### src/rtl/serial_frame_receiver.sv
// rtl/serial_frame_receiver.sv - serial bit receiver controlling a 5-bit bit-period counter (optional parity via RX_PARITY_EN)
module serial_frame_receiver #(
    parameter int DATA_W    = 8,
    parameter int SAMPLE_PT = 15
) (
    input  logic              clk,
    input  logic              reset,
    input  logic              rx,
    input  logic [4:0]        count,
    input  logic              complete,
    output logic              cnt_run,
    output logic [DATA_W-1:0] data,
    output logic              data_valid,
    input  logic              data_ready,
    output logic              frame_err,
    output logic              overrun
);

    localparam int         IDX_W      = (DATA_W > 1) ? $clog2(DATA_W) : 1;
    localparam logic [4:0] SAMPLE_CNT = 5'(SAMPLE_PT);
    localparam logic [IDX_W-1:0] LAST_IDX = IDX_W'(DATA_W - 1);

`ifdef RX_PARITY_EN
    typedef enum logic [2:0] {S_IDLE, S_START, S_DATA, S_PARITY, S_STOP} state_t;
`else
    typedef enum logic [2:0] {S_IDLE, S_START, S_DATA, S_STOP} state_t;
`endif

    state_t            state_q, state_d;
    logic              sync1_q, rx_s_q;
    logic [DATA_W-1:0] shift_q, shift_d;
    logic [IDX_W-1:0]  idx_q, idx_d;
    logic              cnt_run_q, cnt_run_d;
    logic [DATA_W-1:0] data_q, data_d;
    logic              valid_q, valid_d;
    logic              ferr_q, ferr_d;
    logic              ovr_q, ovr_d;
    logic              sample;
    logic              frame_ok;
`ifdef RX_PARITY_EN
    logic              perr_q, perr_d;
`endif

    assign sample = (count == SAMPLE_CNT);

`ifdef RX_PARITY_EN
    assign frame_ok = rx_s_q && !perr_q;
`else
    assign frame_ok = rx_s_q;
`endif

    always_ff @(posedge clk or negedge reset) begin
        if (!reset) begin
            sync1_q   <= 1'b1;
            rx_s_q    <= 1'b1;
            state_q   <= S_IDLE;
            shift_q   <= '0;
            idx_q     <= '0;
            cnt_run_q <= 1'b0;
            data_q    <= '0;
            valid_q   <= 1'b0;
            ferr_q    <= 1'b0;
            ovr_q     <= 1'b0;
`ifdef RX_PARITY_EN
            perr_q    <= 1'b0;
`endif
        end else begin
            sync1_q   <= rx;
            rx_s_q    <= sync1_q;
            state_q   <= state_d;
            shift_q   <= shift_d;
            idx_q     <= idx_d;
            cnt_run_q <= cnt_run_d;
            data_q    <= data_d;
            valid_q   <= valid_d;
            ferr_q    <= ferr_d;
            ovr_q     <= ovr_d;
`ifdef RX_PARITY_EN
            perr_q    <= perr_d;
`endif
        end
    end

    always_comb begin
        state_d   = state_q;
        shift_d   = shift_q;
        idx_d     = idx_q;
        cnt_run_d = cnt_run_q;
        data_d    = data_q;
        valid_d   = valid_q;
        ferr_d    = 1'b0;
        ovr_d     = 1'b0;
`ifdef RX_PARITY_EN
        perr_d    = perr_q;
`endif
        if (valid_q && data_ready) begin
            valid_d = 1'b0;
        end
        case (state_q)
            S_IDLE: begin
                cnt_run_d = 1'b0;
                idx_d     = '0;
`ifdef RX_PARITY_EN
                perr_d    = 1'b0;
`endif
                if (!rx_s_q) begin
                    state_d   = S_START;
                    cnt_run_d = 1'b1;
                end
            end
            S_START: begin
                if (sample && rx_s_q) begin
                    state_d   = S_IDLE;
                    cnt_run_d = 1'b0;
                end else if (complete) begin
                    state_d = S_DATA;
                    idx_d   = '0;
                end
            end
            S_DATA: begin
                if (sample) begin
                    shift_d = {rx_s_q, shift_q[DATA_W-1:1]};
                end
                if (complete) begin
                    if (idx_q == LAST_IDX) begin
`ifdef RX_PARITY_EN
                        state_d = S_PARITY;
`else
                        state_d = S_STOP;
`endif
                    end else begin
                        idx_d = idx_q + 1'b1;
                    end
                end
            end
`ifdef RX_PARITY_EN
            S_PARITY: begin
                // Even parity: data ones plus the parity bit must be even.
                if (sample) begin
                    perr_d = (^shift_q) ^ rx_s_q;
                end
                if (complete) begin
                    state_d = S_STOP;
                end
            end
`endif
            S_STOP: begin
                // Leave before the period ends so a back-to-back start edge is seen.
                if (sample) begin
                    state_d   = S_IDLE;
                    cnt_run_d = 1'b0;
                    if (frame_ok) begin
                        if (!valid_q || data_ready) begin
                            data_d  = shift_q;
                            valid_d = 1'b1;
                        end else begin
                            ovr_d = 1'b1;
                        end
                    end else begin
                        ferr_d = 1'b1;
                    end
                end
            end
            default: begin
                state_d   = S_IDLE;
                cnt_run_d = 1'b0;
            end
        endcase
    end

    assign cnt_run    = cnt_run_q;
    assign data       = data_q;
    assign data_valid = valid_q;
    assign frame_err  = ferr_q;
    assign overrun    = ovr_q;

endmodule

### config.mk
export PLATFORM = asap7
export DESIGN_NAME = serial_frame_receiver
export DESIGN_NICKNAME = d
export VERILOG_FILES = /design/src/rtl/serial_frame_receiver.sv
export SDC_FILE = /design/constraint.sdc
export NUM_CORES = 1
export LEC_CHECK = 0
export ABC_AREA = 1
export BUFFER_PORTS_ARGS = -buffer_cell BUFx4_ASAP7_75t_R
export CAP_MARGIN = 15
export CELL_PAD_IN_SITES_DETAIL_PLACEMENT = 0
export CELL_PAD_IN_SITES_GLOBAL_PLACEMENT = 1
export CORE_AREA = 0.5 0.5 8.7 6.9
export CORNER = TC
export CTS_BUF_LIST = BUFx8_ASAP7_75t_R
export DETAILED_ROUTE_END_ITERATION = 8
export DIE_AREA = 0 0 9.2 7.4
export GPL_ROUTABILITY_DRIVEN = 0
export PLACE_DENSITY_LB_ADDON = 0.1
export SYNTH_ARGS = -nofsm -noshare
export SYNTH_HDL_FRONTEND = slang
export SYNTH_SLANG_ARGS = --single-unit
### constraint.sdc
# times in ps, capacitances in fF
create_clock -name clk -period 270 [get_ports clk]
set_input_delay 13.5 -clock clk [delete_from_list [all_inputs] [get_ports clk]]
set_output_delay 13.5 -clock clk [all_outputs]
set_load 1 [all_outputs]
======== After elaboration in Yosys (flattened, before gate mapping) ========
Cells that the tools add are included.
storage, ports and cells
  logic and storage cells ................. 64
  output and inout bits ................... 12
  register bits ........................... 28
cells by class
  bitwise logic cells ..................... 1
  equal/unequal tests ..................... 14
  mux-type cells .......................... 27
  add/subtract/negate cells ............... 1
  reductions and logical operators ........ 11
operators by type and width
  operator             number
  $mux 3               10
  $ne 2x2->1 const B   8
  $mux 1               14
  $pmux 3 s4           1
  $reduce_and 5->1     2
  $pmux 3 s3           1
  $eq 3x2->1 const B   2
  $eq 5x4->1 const B   1
  $pmux 1 s4           1
  $reduce_and 4->1     1
  $add 3x1->3 const B  1
  $eq 3x1->1 const B   1
  $eq 3x3->1 const B   1
  $logic_not 3->1      1
  $ne 3x3->1 const B   1
  $reduce_and 3->1     1
  $reduce_bool 3->1    1
  $logic_and 1x1->1    2
  $reduce_and 2->1     1
  $logic_not 1->1      1
  $logic_or 1x1->1     1
  $not 1->1            1

======== Longest topological paths before layout ========
Gate-level depths: netlist of run 1.
  word-level depth ........................ 6
  mapped depth ............................ 9

======== Worst setup path before layout of run 1 ========
Ideal clock, no wire load.
  path kind ............................... register -> register
  start point ............................. register state_q[0]
  end point ............................... register idx_q[2]
  data required time ...................... 247.4 ps
  period minus slack after synthesis ...... 234.2 ps
  arrival time ............................ 211.6 ps
  cell stages (with the launch flop) ...... 7
  library setup time ...................... 22.6 ps
  path slack .............................. 35.8 ps
  path through ............................ DFFASRHQNx1 > INVx1 > NAND2x1 > INVx1 > AOI21x1 > NAND3x1 > NAND2x1
on the way
  cells in the longest elaborated chain, start to end .. 3
  elaborated cells on any way between the ends .. 10
RTL lines
  what                                                       RTL line  source
  start: declaration                                         29        state_t state_q, state_d;
  start signal: assignment                                   70        state_q <= state_d;
  $eq 3x2->1, or another cell as far along                   99        case (state_q)
  $ne 2x2->1 (no line) or $reduce_bool 3->1 (tied branches)  n/a
  $reduce_and 5->1 (no line)                                 n/a
  end signal: assignment                                     72        idx_q <= idx_d;
  end: declaration                                           32        logic [IDX_W-1:0] idx_q, idx_d;
Several ways; a longest one is shown, not always the timed one.
A chain may end at the register's enable or synchronous reset.

======== Final worst setup path of run 1 ========
  start point ............................. register state_q[0]
  end point ............................... register idx_q[1]
The elaborated chain is that of the path after synthesis.

==> results of run 1 <==
==> worst max-delay path by stage <==
stage                     startpoint         end  slack, ps  cells after the start
after detailed placement  state_q[0]    idx_q[1]         18                      6
after global routing      state_q[0]    idx_q[2]          7                      6
after CTS                 state_q[0]    idx_q[1]         17                      6
final                     state_q[0]    idx_q[1]         17                      6
after floorplan           state_q[0]    idx_q[2]         36                      6
after global placement    state_q[0]  state_q[1]         22                      6
==> cells by family (layout without fill, tap and decap cells) <==
family	Yosys count	after routing	synth area share, %
DFF	27	27	44.0
other	1	27	0.188
AOI/OAI and AO/OA	33	33	15.5
and+or+nand+nor	64	64	31.2
buffers and inverters	39	70	9.14
==> cell type report <==
type / instances / area, um^2
multi-input cells: 97 / 10.9
tie cells: 27 / 1.18
well taps: 46 / 1.34
repair buffers: 30 / 2.90
flip-flops and latches: 27 / 10.2
clock buffers: 3 / 0.525
fillers: 265 / 21.8
inverters: 36 / 1.69
clock inverters: 1 / 0.0437
==> cell usage in the layout (no fill, tap or decap), types with 4 or more instances in the layout <==
cell / synthesis / final
BUFx2: 0 / 6
INVx1: 31 / 32
BUFx4: 0 / 21
NAND2x1: 11 / 11
NOR2x1: 24 / 24
NOR2x2: 10 / 10
OAI21x1: 9 / 9
AND3x1: 4 / 4
TIEHIx1: 1 / 27
AOI21x1: 14 / 14
DFFASRHQNx1: 27 / 27
AO21x1: 7 / 7
NAND3x1: 4 / 4
NAND2x2: 5 / 5
==> per-layer routing <==
metal	global-route usage (%)	vias to the layer above	routed length, um
M1	-	582	-
M2	17.4	804	157
M3	13.5	68	165
M4	2.43	12	24
M5	1.29	0	9
M6	0	0	0
M7	0	-	0
==> stage by stage <==
step	util (%)	hold WS, ps
2_1_floorplan	-	-13.2
3_3_place_gp	54.9	26.0
3_5_place_dp	54.9	26.4
4_1_cts	56.9	0.969
5_1_grt	56.9	1.75
6_report	56.9	1.02
==> power by group <==
part / total [uW] / internal [uW] / leakage, uW / switching [uW]
Sequential: 202 / 167 / 0.00449 / 34.8
Clock: 75.2 / 38.8 / 0.000742 / 36.4
Combinational: 289 / 123 / 0.0141 / 166
==> sequential cells by signal, summed over array words and instances (netlist names) <==
name and flops:
state_q 2, frame_ok 1, frame_err 1, idx_q 3, sync1_q 1, data_valid 1
cnt_run 1, data 8, overrun 1, shift_q 8
==> critical path: stages (launching register included) <==
cell and delay, ps:
DFFASRHQNx1 84, INVx1 36, NAND2x1 42, INVx1 20
AOI21x1 23, NAND3x1 15, NAND2x1 13
==> qor.yml, run 1 <==
status: "finished clean"
max_freq_ghz: 3.95
fin_nets: 232
grt_pass1_wl_um: 605
post-route-drc-count: 0
p_leak_uw: 0.0193
dp_cells: 257
dp_slack_ps: 17.6
finalSetupViolCount: 0
hold_viol: 0
power_density_mw_per_mm2: 19700
synth-seq-cells: 27
placed_cell_area_um2: 27.8
cts-root-buf: "BUFx8"
port_buffers: 21
antenna_cells: 0
first_iter_violations: 26
grt_pass1_vias: 1372
rows: 23
tightestPinTransition_ps: 111
hp-class: "in -> reg"
detail_route.wl_per_cell_um: 1.34
insertion_delay_ps: 47
post_cts_resized: 0
r2r_setup_slack_ps: 17
async_reset_ff_share_pct: 100
cts_max_level: 1
overflow: 0
ys_types: 22
vias: 1466
clockBufferDepth: 2
min_period_ps: 253
drive_above_1_share_pct: 26.7
area_delta_synth_final_pct: 23.7
max-vdd-ir-drop_mv: 5.79
synth_seq_area_share_pct: 44.0
crit_fanout: 5
avgSynthCellArea_um2: 0.142
tns_ps: 0
finalInstanceArea_um2: 28.8
relSlewSlack_pct: 65.2
power.total_uw: 566
via_per_inst: 5.49
cts.clk_slew.worst_paths_ps: 19
groute.usage.overall_pct: 7.09
cap_violations: 0
cts_tree: "done"
startpoint_type: "flop"
grt_max_degree: 26
r2r-start: "state_q[0]"
synth_area_um2: 23.3
clock-sinks: 27
synth.most_common_cell: "INVx1"
critPathKind: "reg -> reg"
timing.final.ws_setup_ps: 17.0
critPathArrivalTime_ps: 282
core_um2: 50.6
ctsHoldBuffers: 6
synthFlopType: "DFFASRHQNx1"
skew_ps: 2.98
die-area_um2: 68.1
ant_nets: 0
yosysWarnings: 1
synth_area_leaders: "DFFASRHQNx1 (44%), NOR2x1 (9.0%), AOI21x1 (7.0%), NOR2x2 (6.3%), INVx1 (5.8%)"
die_w_um: 9.20
cts_buffers: 3
yosys.area.top_type: "DFFASRHQNx1"
final_cell_count_no_fill: 267
hold_depth: 3
pin_count: 22
slew_violations: 0
worst_setup_path_end_kind: "flop"
worstPathRequired_ps: 299
cts_setup_buffers: 0
post-dp-hpwl_um: 276
start_util_pct: 46.0
r2r_cells: 6
first_pass_iters: 3
die_h_um: 7.40
worstReg2RegEnd: "idx_q[1]"
worstHoldStart: "data_ready"
hold_end: "overrun"
yosysTopAreaCellShare_pct: 44.0
routed_wl_um: 357
synth_commonest_cells: "INVx1 (31), DFFASRHQNx1 (27), NOR2x1 (24)"
rsz0062_at_grt: "no"
period_share_pct: 93.7
syn_inst: 164
Power figures use the tool's default switching activity.
==> run 2, diff against run 1 <==
--- a/config.mk
+++ b/config.mk
@@ -10,11 +10,11 @@
 export CAP_MARGIN = 15
 export CELL_PAD_IN_SITES_DETAIL_PLACEMENT = 0
 export CELL_PAD_IN_SITES_GLOBAL_PLACEMENT = 1
-export CORE_AREA = 0.5 0.5 8.7 6.9
+export CORE_AREA = 0.5 0.5 9.6 6.2
 export CORNER = TC
 export CTS_BUF_LIST = BUFx8_ASAP7_75t_R
 export DETAILED_ROUTE_END_ITERATION = 8
-export DIE_AREA = 0 0 9.2 7.4
+export DIE_AREA = 0 0 10.1 6.7
 export GPL_ROUTABILITY_DRIVEN = 0
 export PLACE_DENSITY_LB_ADDON = 0.1
 export SYNTH_ARGS = -nofsm -noshare
==> run 2 against run 1 <==
  * Global-route usage rose by 0.35 points
  * Total power fell by 0.15%
  * Fmax rose by 3.9%
  * Utilization is 1.8 points higher
  * Sequential power is 2% lower
  * Critical path type unchanged
  * Largest power group unchanged
==> qor.yml, run 2 (same netlist as run 1, synthesis figures left out) <==
p_sw_uw: 238  # +0.55%
dr_wl_m4_um: 30  # +25%
core_um2: 48.7  # -3.8%
die-area_um2: 67.7  # -0.60%
dp_slack_ps: 26.4  # +8.72 ps
rsz0062_at_grt: "no"
cts.clk_slew.worst_paths_ps: 18  # about the same
r2r-start: "state_q[1]"
finalSetupViolCount: 0  # unchanged
die_w_um: 10.1  # +9.8%
status: "finished clean"
final_common_cell: "INVx1"
seq_power_share_pct: 35.1  # -0.6 points
dr_wl_m3_um: 156  # -5.5%
via_per_inst: 5.59  # +1.8%
post-dp-hpwl_um: 275  # -0.29%
highest_layer: "M5"
overflow: 0  # unchanged
worstReg2RegEnd: "state_q[1]"
first_pass_iters: 4  # +1
r2r_setup_slack_ps: 26  # +10 ps
tightestPinTransition_ps: 116  # +4.51 ps
hold_depth: 3  # unchanged
pin_count: 22  # unchanged
period_share_pct: 90.2  # -3.5 points
critPathLaunch: "state_q[1]"
detail_route.wl_per_cell_um: 1.39  # +3.7%
cap_violations: 0  # unchanged
ctsHoldBuffers: 6  # unchanged
skew_ps: 2.18  # -0.797 ps
routed_wl_um: 362  # +1.4%
p_leak_uw: 0.0192  # -0.54%
port_buffers: 21  # unchanged
tns_ps: 0  # unchanged
antenna_cells: 0  # unchanged
cts_max_level: 1  # unchanged
r2r_cells: 6  # unchanged
area_delta_synth_final_pct: 22.7
die_h_um: 6.70  # -9.5%
min_period_ps: 244  # -9.50 ps
relSlewSlack_pct: 63.8  # -1.4 points
wl_m2_um: 168  # +7.0%
swShare_pct: 42.2  # +0.29 points
grt_pass1_vias: 1410  # +2.8%
vias: 1459  # -0.48%
clock-sinks: 27  # unchanged
groute.usage.overall_pct: 7.43  # +0.35 points
cp-endpoint: "state_q[1]"
hold_viol: 0  # unchanged
max-vdd-ir-drop_mv: 5.71  # -1.4%
hp-class: "in -> reg"
crit_fanout: 5  # unchanged
power_density_mw_per_mm2: 19800  # +0.67%
clockBufferDepth: 2  # unchanged
max_freq_ghz: 4.11  # +3.9%
critPathKind: "reg -> reg"
post-route-drc-count: 0  # unchanged
first_iter_violations: 23  # -12%
rows: 20  # -13%
cts-root-buf: "BUFx8"
grt_max_degree: 26  # unchanged
worst_setup_path_end_kind: "flop"
drive_above_1_share_pct: 26.7  # unchanged
start_util_pct: 47.8  # +1.8 points
cts_tree: "done"
power_frac_clock_pct: 13.4  # about the same
worstPathRequired_ps: 300  # about the same
critPathArrivalTime_ps: 274  # -8 ps
p_int_uw: 327  # -0.65%
cts_setup_buffers: 0  # unchanged
timing.final.ws_setup_ps: 26.5  # +9.50 ps
share_comb_of_total_power_pct: 51.6  # +0.6 points
insertion_delay_ps: 47  # about the same
ant_nets: 0  # unchanged
final_cell_mix: "INVx1 (32), DFFASRHQNx1 (27), TIEHIx1 (27)"
cts_buffers: 3  # unchanged
slew_violations: 0  # unchanged
fin_nets: 232  # unchanged
grt_pass1_wl_um: 624  # +3.1%
post_cts_resized: 0  # unchanged
startpoint_type: "flop"
-- run 2: cell count changes in the layout (fill, tap and decap cells not counted) --
cell,change
BUFx3,+1
BUFx6f,-1
-- run 2: stage by stage --
stage / hold slack [ps] / std cells / util, % / cell area (um^2) / total power, uW
floorplan: -13.2 / 190 / - / 24.4 / 435
global placement: 26.0 / 251 / 56.6 / 27.6 / 485
detailed placement: 26.2 / 251 / 56.6 / 27.6 / 491
CTS: 2.61 / 261 / 58.7 / 28.6 / 567
global route: 4.21 / 261 / 58.7 / 28.6 / 586
finish: 3.06 / 261 / 58.7 / 28.6 / 565
-- run 2: how the worst min path moves through the flow --
stage / start / to / slack, ps
after floorplan: reset / frame_ok / -13
after global placement: rx / sync1_q / 26
after detailed placement: rx / sync1_q / 26
after CTS: data_ready / overrun / 3
after global routing: data_ready / overrun / 4
final: data_ready / overrun / 3
-- run 2: metal layers --
layer / vias up / track usage [%]
M7: - / 0
M6: 0 / 0
M5: 0 / 1.42
M4: 11 / 2.57
M3: 63 / 13.9
M2: 803 / 18.8
M1: 582 / -
-- run 2: layout make-up --
type                            count  area (um^2)
Fill cell                         274         20.1
Multi-Input combinational cell     97         10.9
Tie cell                           27         1.18
Clock buffer                        3        0.525
Timing Repair Buffer               30         2.84
Inverter                           36         1.69
Tap cell                           40         1.17
Sequential cell                    27         10.2
Clock inverter                      1       0.0437
-- run 2: critical path, cell delays in order, from the launching register on --
cell and delay [ps]:
DFFASRHQNx1 87, BUFx3 39, NOR3x1 17, NOR2x1 19
NAND3x1 26, NOR2x1 21, AOI21x1 16
-- run 2: power by group through the flow --
stage / registers (uW) / clock network [uW] / logic, uW
after floorplan: 198 / 0 / 238
after global placement: 200 / 0 / 285
after detailed placement: 201 / 0 / 290
after CTS: 198 / 76.7 / 292
after global routing: 200 / 79.5 / 306
final: 198 / 75.6 / 292
